--- config.mk ---
export PLATFORM = asap7
export DESIGN_NAME = regfile_arbiter
export DESIGN_NICKNAME = d
export VERILOG_FILES = /design/src/rtl/regfile_arbiter.sv
export SDC_FILE = /design/constraint.sdc
export NUM_CORES = 1
export LEC_CHECK = 0
export ABC_AREA = 0
export ABC_CLOCK_PERIOD_IN_PS = 865
export CORE_MARGIN = 2.5
export CORE_UTILIZATION = 60
export CORNER = WC
export CTS_CLUSTER_DIAMETER = 50
export DETAILED_ROUTE_END_ITERATION = 10
export DONT_BUFFER_PORTS = 1
export GPL_TIMING_DRIVEN = 0
export HOLD_SLACK_MARGIN = 5.0
export PLACE_DENSITY = 0.78
export SETUP_SLACK_MARGIN = 5.0
export SYNTH_ARGS = -nofsm -noshare
export SYNTH_HDL_FRONTEND = slang
export SYNTH_SLANG_ARGS = --single-unit
export TNS_END_PERCENT = 10
--- constraint.sdc ---
# times in ps, capacitances in fF
create_clock -name clk -period 865 [get_ports clk]
set_input_delay 43.25 -clock clk [delete_from_list [all_inputs] [get_ports clk]]
set_output_delay 43.25 -clock clk [all_outputs]
set_load 2 [all_outputs]
--- src/rtl/regfile_arbiter.sv ---
// rtl/regfile_arbiter.sv - two-master round-robin sequencer for the shared register-file port
//
// Purpose: accepts word requests from master 0 (CPU core) and master 1 (debug/DMA),
// runs one register-file access at a time and returns data plus a one-cycle ack_.
// A timeout on rf_rdy_ keeps a dead slave from hanging either master.
//
// Ports:
//   clk, reset                  single clock, synchronous active-high reset
//   m0_req_/m1_req_             request, active low, held with fields until ack_
//   m0_addr/m1_addr             register address
//   m0_wdata/m1_wdata           write data
//   m0_we_/m1_we_               write enable, active low (1 = read)
//   m0_ack_/m1_ack_             completion strobe, active low, one cycle
//   m0_rdata/m1_rdata           read data, valid with ack_, held afterwards
//   m0_err/m1_err               set with ack_ when the access timed out
//   rf_addr, rf_d_in            register-file address and write data
//   rf_bus                      register-file read data
//   rf_we_, rf_as_, rf_cs_      register-file strobes, active low
//   rf_rdy_                     register-file ready, active low
//   gnt                         index of the granted master
//   busy                        high whenever the sequencer is not idle

module regfile_arbiter #(
    parameter int ADDR_W  = 5,
    parameter int DATA_W  = 32,
    parameter int TIMEOUT = 15
) (
    input  logic              clk,
    input  logic              reset,

    input  logic              m0_req_,
    input  logic [ADDR_W-1:0] m0_addr,
    input  logic [DATA_W-1:0] m0_wdata,
    input  logic              m0_we_,
    output logic              m0_ack_,
    output logic [DATA_W-1:0] m0_rdata,
    output logic              m0_err,

    input  logic              m1_req_,
    input  logic [ADDR_W-1:0] m1_addr,
    input  logic [DATA_W-1:0] m1_wdata,
    input  logic              m1_we_,
    output logic              m1_ack_,
    output logic [DATA_W-1:0] m1_rdata,
    output logic              m1_err,

    output logic [ADDR_W-1:0] rf_addr,
    output logic [DATA_W-1:0] rf_d_in,
    input  logic [DATA_W-1:0] rf_bus,
    output logic              rf_we_,
    output logic              rf_as_,
    output logic              rf_cs_,
    input  logic              rf_rdy_,

    output logic              gnt,
    output logic              busy
);

    localparam int CNT_W = (TIMEOUT > 2) ? $clog2(TIMEOUT) : 1;
    localparam logic [CNT_W-1:0] CNT_LAST = CNT_W'(TIMEOUT - 1);

    typedef enum logic [1:0] {
        S_IDLE    = 2'd0,
        S_ACCESS  = 2'd1,
        S_RELEASE = 2'd2
    } state_t;

    state_t            state_q;
    logic [CNT_W-1:0]  cnt_q;
    logic              last_q;
    logic              gnt_q;
    logic              busy_q;

    logic [ADDR_W-1:0] rf_addr_q;
    logic [DATA_W-1:0] rf_d_in_q;
    logic              rf_we_q;
    logic              rf_as_q;
    logic              rf_cs_q;

    logic              m0_ack_q;
    logic              m1_ack_q;
    logic [DATA_W-1:0] m0_rdata_q;
    logic [DATA_W-1:0] m1_rdata_q;
    logic              m0_err_q;
    logic              m1_err_q;

    // Arbitration: a lone requester wins; on a tie the master not served last wins.
    logic              any_req;
    logic              pick;
    logic [ADDR_W-1:0] sel_addr;
    logic [DATA_W-1:0] sel_wdata;
    logic              sel_we;

    always_comb begin
        any_req   = 1'b0;
        pick      = 1'b0;
        sel_addr  = m0_addr;
        sel_wdata = m0_wdata;
        sel_we    = m0_we_;
        any_req   = !m0_req_ || !m1_req_;
        if (!m0_req_ && !m1_req_) begin
            pick = !last_q;
        end else begin
            pick = !m1_req_;
        end
        if (pick) begin
            sel_addr  = m1_addr;
            sel_wdata = m1_wdata;
            sel_we    = m1_we_;
        end
    end

    always_ff @(posedge clk) begin
        if (reset) begin
            state_q    <= S_IDLE;
            cnt_q      <= '0;
            last_q     <= 1'b1;
            gnt_q      <= 1'b0;
            busy_q     <= 1'b0;
            rf_addr_q  <= '0;
            rf_d_in_q  <= '0;
            rf_we_q    <= 1'b1;
            rf_as_q    <= 1'b1;
            rf_cs_q    <= 1'b1;
            m0_ack_q   <= 1'b1;
            m1_ack_q   <= 1'b1;
            m0_rdata_q <= '0;
            m1_rdata_q <= '0;
            m0_err_q   <= 1'b0;
            m1_err_q   <= 1'b0;
        end else begin
            // ack_ is a single-cycle pulse; it is pulled low only on completion.
            m0_ack_q <= 1'b1;
            m1_ack_q <= 1'b1;

            case (state_q)
                S_IDLE: begin
                    if (any_req) begin
                        gnt_q     <= pick;
                        rf_addr_q <= sel_addr;
                        rf_d_in_q <= sel_wdata;
                        rf_we_q   <= sel_we;
                        rf_cs_q   <= 1'b0;
                        rf_as_q   <= 1'b0;
                        cnt_q     <= '0;
                        busy_q    <= 1'b1;
                        state_q   <= S_ACCESS;
                    end
                end

                S_ACCESS: begin
                    if (!rf_rdy_) begin
                        // rf_we_q still holds the granted direction here, so a
                        // high value marks a read whose data must be returned.
                        if (gnt_q) begin
                            m1_ack_q <= 1'b0;
                            m1_err_q <= 1'b0;
                            if (rf_we_q) begin
                                m1_rdata_q <= rf_bus;
                            end
                        end else begin
                            m0_ack_q <= 1'b0;
                            m0_err_q <= 1'b0;
                            if (rf_we_q) begin
                                m0_rdata_q <= rf_bus;
                            end
                        end
                        last_q  <= gnt_q;
                        rf_cs_q <= 1'b1;
                        rf_as_q <= 1'b1;
                        rf_we_q <= 1'b1;
                        cnt_q   <= '0;
                        state_q <= S_RELEASE;
                    end else if (cnt_q == CNT_LAST) begin
                        // Dead slave: complete with error, read data untouched.
                        if (gnt_q) begin
                            m1_ack_q <= 1'b0;
                            m1_err_q <= 1'b1;
                        end else begin
                            m0_ack_q <= 1'b0;
                            m0_err_q <= 1'b1;
                        end
                        last_q  <= gnt_q;
                        rf_cs_q <= 1'b1;
                        rf_as_q <= 1'b1;
                        rf_we_q <= 1'b1;
                        cnt_q   <= '0;
                        state_q <= S_RELEASE;
                    end else begin
                        cnt_q <= cnt_q + 1'b1;
                    end
                end

                S_RELEASE: begin
                    // Wait for the slave to drop rdy_ so a stale ready cannot
                    // complete the next access; give up after TIMEOUT cycles.
                    if (rf_rdy_ || (cnt_q == CNT_LAST)) begin
                        busy_q  <= 1'b0;
                        cnt_q   <= '0;
                        state_q <= S_IDLE;
                    end else begin
                        cnt_q <= cnt_q + 1'b1;
                    end
                end

                default: begin
                    rf_cs_q <= 1'b1;
                    rf_as_q <= 1'b1;
                    rf_we_q <= 1'b1;
                    busy_q  <= 1'b0;
                    cnt_q   <= '0;
                    state_q <= S_IDLE;
                end
            endcase
        end
    end

    assign m0_ack_  = m0_ack_q;
    assign m1_ack_  = m1_ack_q;
    assign m0_rdata = m0_rdata_q;
    assign m1_rdata = m1_rdata_q;
    assign m0_err   = m0_err_q;
    assign m1_err   = m1_err_q;
    assign rf_addr  = rf_addr_q;
    assign rf_d_in  = rf_d_in_q;
    assign rf_we_   = rf_we_q;
    assign rf_as_   = rf_as_q;
    assign rf_cs_   = rf_cs_q;
    assign gnt      = gnt_q;
    assign busy     = busy_q;

endmodule

==> results.json, run 1 <==
{
  "p_per_area_nw_per_um2": 3550,
  "cts.repair.resized": 0,
  "endpoint": "m0_rdata[10]",
  "ir_drop_uv": 1390,
  "vias": 6649,
  "grt_pass1_vias": 6528,
  "placementRows": 44,
  "startpoint": "state_q[0]",
  "syn_nets": 835,
  "die_width_um": 17.3,
  "r2r_slack_ps": 401,
  "ys_seq_elements": 116,
  "drc": 0,
  "rr_worst_depth": 9,
  "core_area_um2": 146,
  "hold_class": "input port to flop",
  "synth_area_um2": 91.2,
  "tns_ps": 0,
  "m2Wirelength_um": 760,
  "max-cap-violations": 0,
  "first_iter_violations": 140,
  "rr_endpoint": "m0_rdata[10]",
  "yosys-top-cells-area": "DFFHQNx1, OA211x2, NAND2x1, BUFx6f, INVx1",
  "avgSynthCellArea_um2": 0.126,
  "grtUsageTotal_pct": 9.38,
  "path_clk_slew_ps": 21,
  "cts.sinks": 116,
  "synth_cell_types": 30,
  "root_buffer": "BUFx4",
  "synthArstFlopShare_pct": 0,
  "finalMaxSlewViolations": 0,
  "fin_crit_sh_pct": 53.6,
  "postCtsSetupBuffers": 0,
  "post_drt_wl_per_cell_um": 2.42,
  "syn-instance-count": 722,
  "worstSetupStartpointType": "flop",
  "path_class": "flop to flop",
  "drive_gt1_share_pct": 53.8,
  "ant_nets": 0,
  "initial_core_util_pct": 62.6,
  "cts_buffers": 17,
  "skew_ps": 6.96,
  "m4WireLength_um": 368,
  "synth.yosys.warnings": 1,
  "synth_top_area_share_pct": 37.1,
  "hpwl_um": 1760,
  "io_pins": 223,
  "fin_util_pct": 75.4,
  "cts_tree": "done",
  "r2r_start": "state_q[0]",
  "dr.pass1.iters": 4,
  "crit_fanout": 10,
  "wl_um": 2390,
  "synth_area_leader_cell": "DFFHQNx1",
  "place_congestion": 0.576,
  "worstPathArrival_ps": 566,
  "min_period_ps": 464,
  "grt_start_max_net_pins": 17,
  "fp.dieH_um": 17.3,
  "synth_seq_area_share_pct": 37.1,
  "n_antenna_cell": 0,
  "rsz0062_at_grt": "false",
  "h-tree-depth": 4,
  "clock_latency_ps": 121,
  "max_slew_margin_pct": 68.3,
  "die_area_um2": 300,
  "setup_ws_ps": 401,
  "p_leak_nw": 1750,
  "synth_most_common_cell": "INVx1",
  "setup_viol": 0,
  "cp-end-kind": "flop",
  "place_ws_ps": 433,
  "finalNetCount": 996,
  "area_growth_pct": 20.4,
  "grt_remaining_overflow": 0,
  "fmax_mhz": 2160,
  "finalHoldViolCount": 0,
  "tightest_slew_ps": 101,
  "status": "finished clean",
  "vias_per_cell": 6.76,
  "dr_wl_m3_um": 1080,
  "clk_path_buf_depth": 2,
  "required_ps": 967,
  "portBuffers": 0,
  "grt_pass1_wl_um": 3550,
  "synth_flop_cell": "DFFHQNx1",
  "netlist_top_cells_count": "INVx1, DFFHQNx1, NAND2x1"
}
## power by group
part / internal, mW / switching, mW / total, mW
Combinational: 0.0473 / 0.0397 / 0.0883
Clock: 0.101 / 0.0515 / 0.152
Sequential: 0.142 / 0.00749 / 0.150
## state kept, by name (all words and copies together) (netlist names)
name and cells:
busy 1, cnt_q 4, gnt 1, last_q 1
m0_ack_ 1, m0_err 1, m0_rdata 32, m1_ack_ 1
m1_err 1, m1_rdata 32, rf_addr 5, rf_cs_ 1
rf_d_in 32, rf_we_ 1, state_q 2
## critical path, cell delays in order, from the launching register on
cell and delay, ps:
DFFHQNx1 115, INVx4 29, NAND2x2 24, OR4x2 80, BUFx12f 39, BUFx12f 35, NAND2x1 18, OA211x2 44
BUFx2 30, BUFx6f 22
## cells in the final DEF, fill, tap and decap left out
cell	count
INVx2	1
AO32x1	1
INVx1	117
DFFHQNx1	116
BUFx10	18
AND3x1	4
BUFx6f	62
NOR2x1	6
OR2x2	1
AND4x2	1
BUFx2	207
AOI221x1	1
AND5x1	1
AO221x2	1
OR5x1	1
AND2x2	3
OR4x1	2
BUFx12f	14
OR4x2	2
BUFx4	1
OA211x2	103
AO221x1	1
INVx3	4
NAND2x1	105
INVx4	1
NAND2x2	1
AO21x1	43
OAI22x1	1
AOI21x1	1
OA21x2	41
BUFx24	2
OR3x1	8
BUFx3	14
BUFx4f	5
OAI21x1	6
## what timing repair did
item,4_1_cts,5_1_grt
hold endpoints to repair,114,0
setup endpoints to repair,0,0
hold buffers,142,0
## metrics by stage
step                      total power, mW  instances  hold WS, ps  area (um2)
after CTS                           0.391        984         8.44         110
after global routing                0.400        984         6.86         110
after floorplan                     0.223        722         74.8        91.2
final                               0.390        984         12.4         110
after detailed placement            0.232        810         83.3        93.8
after global placement              0.231        810         81.4        93.8
## worst min path at each step
stage	slack, ps	start	endpoint	depth (start not counted)
4_1_cts	8	m1_we_	rf_we_	4
6_report	12	m1_we_	rf_we_	4
3_3_place_gp	81	reset	state_q[0]	2
2_1_floorplan	75	reset	state_q[0]	2
5_1_grt	7	m1_we_	rf_we_	4
3_5_place_dp	83	reset	busy	2
## routing by layer
metal / vias to the layer above / track usage (%) / part of all wire, %
M7: - / 0 / 0
M6: 0 / 0 / 0
M5: 0 / 4.28 / 7.3
M4: 145 / 6.91 / 15
M3: 494 / 18.6 / 45
M2: 3444 / 16.3 / 32
M1: 2566 / - / -
## kinds of logic after synthesis
kind of cell	count (synthesis)	share of synthesized area, %
simple gates	135	13.2
flops	116	37.1
buf+inv	272	26.1
compound gates	199	23.6
## layout make-up
class                   count  area, um2
repair buffers            142       10.4
inverters                 119       5.26
flip-flops and latches    116       33.8
clock buffers              28       5.38
plain buffers             153       18.5
fillers                   663       35.8
clock inverters             4      0.292
well taps                  88       2.57
multi-input cells         334       33.6
(Power assumes the default switching activity.)
==> run 2: changes to the inputs <==
ABC_CLOCK_PERIOD_IN_PS = 410   (was 865)
CORE_UTILIZATION = 57   (was 60)
clock period = 410 ps   (was 865 ps; I/O delays follow)
==> results.json, run 2 (same netlist as run 1, synthesis figures left out) <==
{
  "p_clk_share_pct": 36.9,
  "path_clk_slew_ps": 21,
  "m2Wirelength_um": 773,
  "post_drt_wl_per_cell_um": 2.40,
  "rr_worst_depth": 8,
  "startpoint": "state_q[0]",
  "endpoint": "m0_rdata[24]",
  "multi_input_area_um2": 33.8,
  "tns_ps": 0,
  "hpwl_um": 1810,
  "max-cap-violations": 0,
  "swShare_pct": 26.3,
  "min_period_ps": 405,
  "first_iter_violations": 175,
  "power_mw": 0.814,
  "clk_path_buf_depth": 2,
  "final_cell_mix": "BUFx2, INVx1, DFFHQNx1",
  "p_per_area_nw_per_um2": 7090,
  "wl_um": 2530,
  "cts.sinks": 116,
  "fin_util_pct": 73.5,
  "p_leak_nw": 1790,
  "drive_gt1_share_pct": 57.4,
  "skew_ps": 7.00,
  "status": "finished clean",
  "h-tree-depth": 4,
  "root_buffer": "BUFx4",
  "clock_latency_ps": 122,
  "p_sw_mw": 0.214,
  "seq_area_um2": 33.8,
  "worstSetupStartpointType": "flop",
  "rsz0062_at_grt": "true",
  "grt_start_max_net_pins": 17,
  "crit_fanout": 10,
  "cp-end-kind": "flop",
  "die_area_um2": 311,
  "cell_internal_pwr_mw": 0.598,
  "placementRows": 46,
  "finalNetCount": 1065,
  "dr_wl_m3_um": 1190,
  "vias": 7055,
  "portBuffers": 0,
  "die_width_um": 17.6,
  "grt_remaining_overflow": 0,
  "cts_buffers": 17,
  "grtUsageTotal_pct": 9.40,
  "place_ws_ps": -19.9,
  "fmax_mhz": 2470,
  "drc": 0,
  "fin_crit_sh_pct": 98.9,
  "layout_commonest_cell": "BUFx2",
  "rr_endpoint": "m0_rdata[24]",
  "area_growth_pct": 25.9,
  "r2r_slack_ps": 5,
  "r2r_start": "state_q[0]",
  "vias_per_cell": 6.68,
  "io_pins": 223,
  "initial_core_util_pct": 58.4,
  "cts_tree": "done",
  "tightest_slew_ps": 91.7,
  "hold_class": "input port to flop",
  "dr.pass1.iters": 4,
  "setup_ws_ps": 4.50,
  "worstPathArrival_ps": 507,
  "nFillCells": 647,
  "setup_viol": 0,
  "n_antenna_cell": 0,
  "hold-worst-slack_ps": 12.5,
  "m4WireLength_um": 392,
  "max_slew_margin_pct": 71.3,
  "required_ps": 512,
  "ant_nets": 0,
  "ir_drop_uv": 3300,
  "grt_pass1_vias": 6825,
  "sequentialPowerShare_pct": 38.7,
  "fp.dieH_um": 17.6,
  "pwr-share-comb_pct": 24.4,
  "finalHoldViolCount": 0,
  "grt_pass1_wl_um": 3650,
  "core_area_um2": 156,
  "place_congestion": 0.555,
  "finalMaxSlewViolations": 0,
  "path_class": "flop to flop"
}
==> run 2: cell count changes in the layout (fill, tap and decap cells not counted), sizes merged <==
cell	previous run	this run
INV	123	124
BUF	323	390
==> run 2: what timing repair did <==
item	4_1_cts	5_1_grt
pin swaps	1	37
setup buffers	2	3
hold buffers	170	35
resized for setup	0	8
endpoints found under the setup margin	62	81
gates cloned	1	0
endpoints found under the hold margin	115	21
==> run 2: worst min-delay path by stage <==
stage | start | endpoint | slack [ps] | cells past startpoint
after detailed placement | reset | state_q[0] | 60 | 2
after CTS | m0_we_ | rf_we_ | -13 | 4
after global placement | reset | state_q[0] | 58 | 2
after floorplan | reset | state_q[0] | 52 | 2
final | m1_we_ | rf_we_ | 13 | 5
after global routing | m1_req_ | rf_cs_ | 6 | 4
==> run 2: final cells by class <==
class / instances / share of cell area, %
Buffer: 153 / 16.2
Multi-Input combinational cell: 334 / 29.4
Inverter: 119 / 4.58
Clock inverter: 5 / 0.343
Clock buffer: 26 / 4.19
Timing Repair Buffer: 211 / 13.4
Tap cell: 92 / 2.34
Sequential cell: 116 / 29.5
==> run 2: stage by stage <==
stage               cell area [um2]  instances
finish                          115       1056
global route                    115       1056
CTS                             112       1018
detailed placement             93.9        814
global placement               93.9        814
floorplan                      91.2        722
==> run 2: routing by layer <==
| layer | up-vias | global-route usage (%) | part of all wire, % |
|---|---|---|---|
| M3 | 597 | 18.7 | 47 |
| M7 | - | 0 | 0 |
| M6 | 0 | 0 | 0 |
| M2 | 3608 | 17.2 | 31 |
| M5 | 0 | 4.05 | 7.0 |
| M1 | 2703 | - | - |
| M4 | 147 | 6.15 | 15 |
==> run 2: power by group through the flow <==
stage | clock, mW | combinational (mW) | sequential [mW]
floorplan | 0 | 0.148 | 0.321
global placement | 0 | 0.163 | 0.323
detailed placement | 0 | 0.165 | 0.323
CTS | 0.301 | 0.192 | 0.314
global route | 0.311 | 0.207 | 0.316
finish | 0.300 | 0.199 | 0.315
==> run 2: worst max-delay path, stage by stage, from the launching register on <==
cell      delay [ps]
DFFHQNx1          96
INVx4             24
NAND2x2           22
OR4x2             81
BUFx12f           40
BUFx12f           31
NAND2x1           18
OA211x2           45
BUFx6f            24
==> run 3: changes to the inputs <==
BUFFER_PORTS_ARGS = -buffer_cell BUFx2_ASAP7_75t_R   (was not set)
CORE_UTILIZATION = 48   (was 57)
DONT_BUFFER_PORTS = not set   (was 1)
PLACE_DENSITY = 0.79   (was 0.78)
==> results.json, run 3 (same netlist as run 1, synthesis figures left out) <==
{
  "status": "finished clean",
  "min_period_ps": 401,
  "area_growth_pct": 36.5,
  "h-tree-depth": 4,
  "fmax_mhz": 2500,
  "place_ws_ps": -18.5,
  "initial_core_util_pct": 49.3,
  "cts.sinks": 116,
  "rsz0062_at_grt": "true",
  "cpPeakStageDelay_ps": 99,
  "cp-end-kind": "flop",
  "layout_commonest_cell": "BUFx2",
  "cts_tree": "done",
  "m4WireLength_um": 371,
  "max-cap-violations": 0,
  "critical_path.cell_chain": "INVx4, NAND2x2, OR4x2, BUFx12f, BUFx12f, NAND2x1, OA211x2, BUFx6f",
  "finalNetCount": 1189,
  "die_area_um2": 353,
  "crit_family": "buffers and inverters",
  "core_area_um2": 185,
  "required_ps": 510,
  "critPathBufInv": 4,
  "hold_class": "input port to flop",
  "fin_area_um2": 125,
  "worstPathArrival_ps": 501,
  "first_iter_violations": 117,
  "tightest_slew_ps": 116,
  "grtUsageTotal_pct": 8.21,
  "m2Wirelength_um": 893,
  "grt_pass1_vias": 6732,
  "setup_viol": 0,
  "placementRows": 50,
  "hpwl_um": 1860,
  "dpl_cell_area_um2": 110,
  "grt_remaining_overflow": 0,
  "p_per_area_nw_per_um2": 6810,
  "final_cell_mix": "BUFx2, INVx1, DFFHQNx1",
  "finalMaxSlewViolations": 0,
  "root_buffer": "BUFx4",
  "drive_gt1_share_pct": 62.4,
  "grt_pass1_wl_um": 3610,
  "dr.pass1.iters": 4,
  "ir_drop_uv": 3400,
  "nFillCells": 947,
  "post_drt_wl_per_cell_um": 2.07,
  "vias": 7131,
  "fin_crit_sh_pct": 97.7,
  "skew_ps": 7.84,
  "crit_top_cell": "BUFx12f",
  "wl_um": 2460,
  "power_mw": 0.848,
  "clock_latency_ps": 121,
  "portBuffers": 221,
  "cts_buffers": 17,
  "n_antenna_cell": 0,
  "max_slew_margin_pct": 63.8,
  "vias_per_cell": 6.00,
  "place_congestion": 0.550,
  "drc": 0,
  "worstSetupStartpointType": "flop",
  "path_clk_slew_ps": 21,
  "path_class": "flop to flop",
  "fp.dieH_um": 18.8,
  "clk_path_buf_depth": 2,
  "ant_nets": 0,
  "io_pins": 223,
  "die_width_um": 18.8,
  "dr_wl_m3_um": 1020,
  "crit_fanout": 10,
  "cp_slowest_cell": "DFFHQNx1",
  "p_leak_nw": 2010,
  "grt_start_max_net_pins": 20,
  "setup_ws_ps": 9.47,
  "finalHoldViolCount": 0
}
-- run 3: changes by cell type in the layout (fill, tap and decap cells not counted), moves of 2 or more --
cell    delta
BUFx2    +126
BUFx10     -3
BUFx24     +2
BUFx3      -2
-- run 3: final cells by class --
| cell class | count | area [um2] | area share (%) |
|---|---|---|---|
| buffer | 152 | 18.5 | 14.9 |
| clock inverter | 5 | 0.365 | 0.293 |
| clock buffer | 26 | 5.15 | 4.13 |
| sequential | 116 | 33.8 | 27.2 |
| timing repair buffer | 336 | 24.6 | 19.8 |
| multi-input combinational | 334 | 33.8 | 27.2 |
| tap | 100 | 2.92 | 2.34 |
| inverter | 119 | 5.26 | 4.23 |
-- run 3: worst register-to-register path, delay by kind of cell (launching register included) --
| kind | cells | stage delay, ps |
|---|---|---|
| flops | 1 | 99 |
| buf+inv | 4 | 124 |
| compound gates | 1 | 43 |
| simple gates | 3 | 115 |
-- run 3: through the flow --
| step | utilization (%) | hold WS (ps) | instances | TNS (ps) |
|---|---|---|---|---|
| after floorplan | - | 52.1 | 722 | 0 |
| after global placement | 59.5 | 60.3 | 1043 | -806 |
| after detailed placement | 59.5 | 61.0 | 1043 | -892 |
| after CTS | 66.4 | 5.05 | 1173 | 0 |
| after global routing | 67.2 | 5.14 | 1188 | 0 |
| final | 67.2 | 9.13 | 1188 | 0 |
-- run 3: final timing paths --
| check | start | endpoint | slack [ps] | cells after the start |
|---|---|---|---|---|
| setup reg to reg | state_q[0] | m1_rdata[17] | 9 | 8 |
| hold / removal | m1_wdata[0] | rf_d_in[0] | 9 | 4 |
| setup / recovery | state_q[0] | m1_rdata[17] | 9 | 8 |
| hold reg to reg | m0_err | m0_err | 89 | 1 |
-- run 3: timing repair --
| item | CTS | global route |
|---|---|---|
| setup buffers | 2 | 7 |
| pin swaps | 0 | 9 |
| cloned | 0 | 1 |
| hold buffers | 98 | 7 |
| resized for setup | 0 | 10 |
| setup endpoints to repair | 62 | 69 |
| hold endpoints to repair | 103 | 7 |
-- run 3: layer usage --
metal | global-route usage [%] | part of all wire (%) | up-vias
M2 | 16.6 | 36 | 3588
M5 | 3.89 | 7.0 | 2
M4 | 5.71 | 15 | 128
M7 | 0 | 0 | -
M6 | 0 | 0 | 0
M1 | - | - | 2951
M3 | 14.5 | 42 | 462
-- run 3: report_power, final --
group	switching (mW)	leakage, nW	internal, mW
Clock	0.108	111	0.206
Combinational	0.0916	1580	0.126
Sequential	0.0155	313	0.299
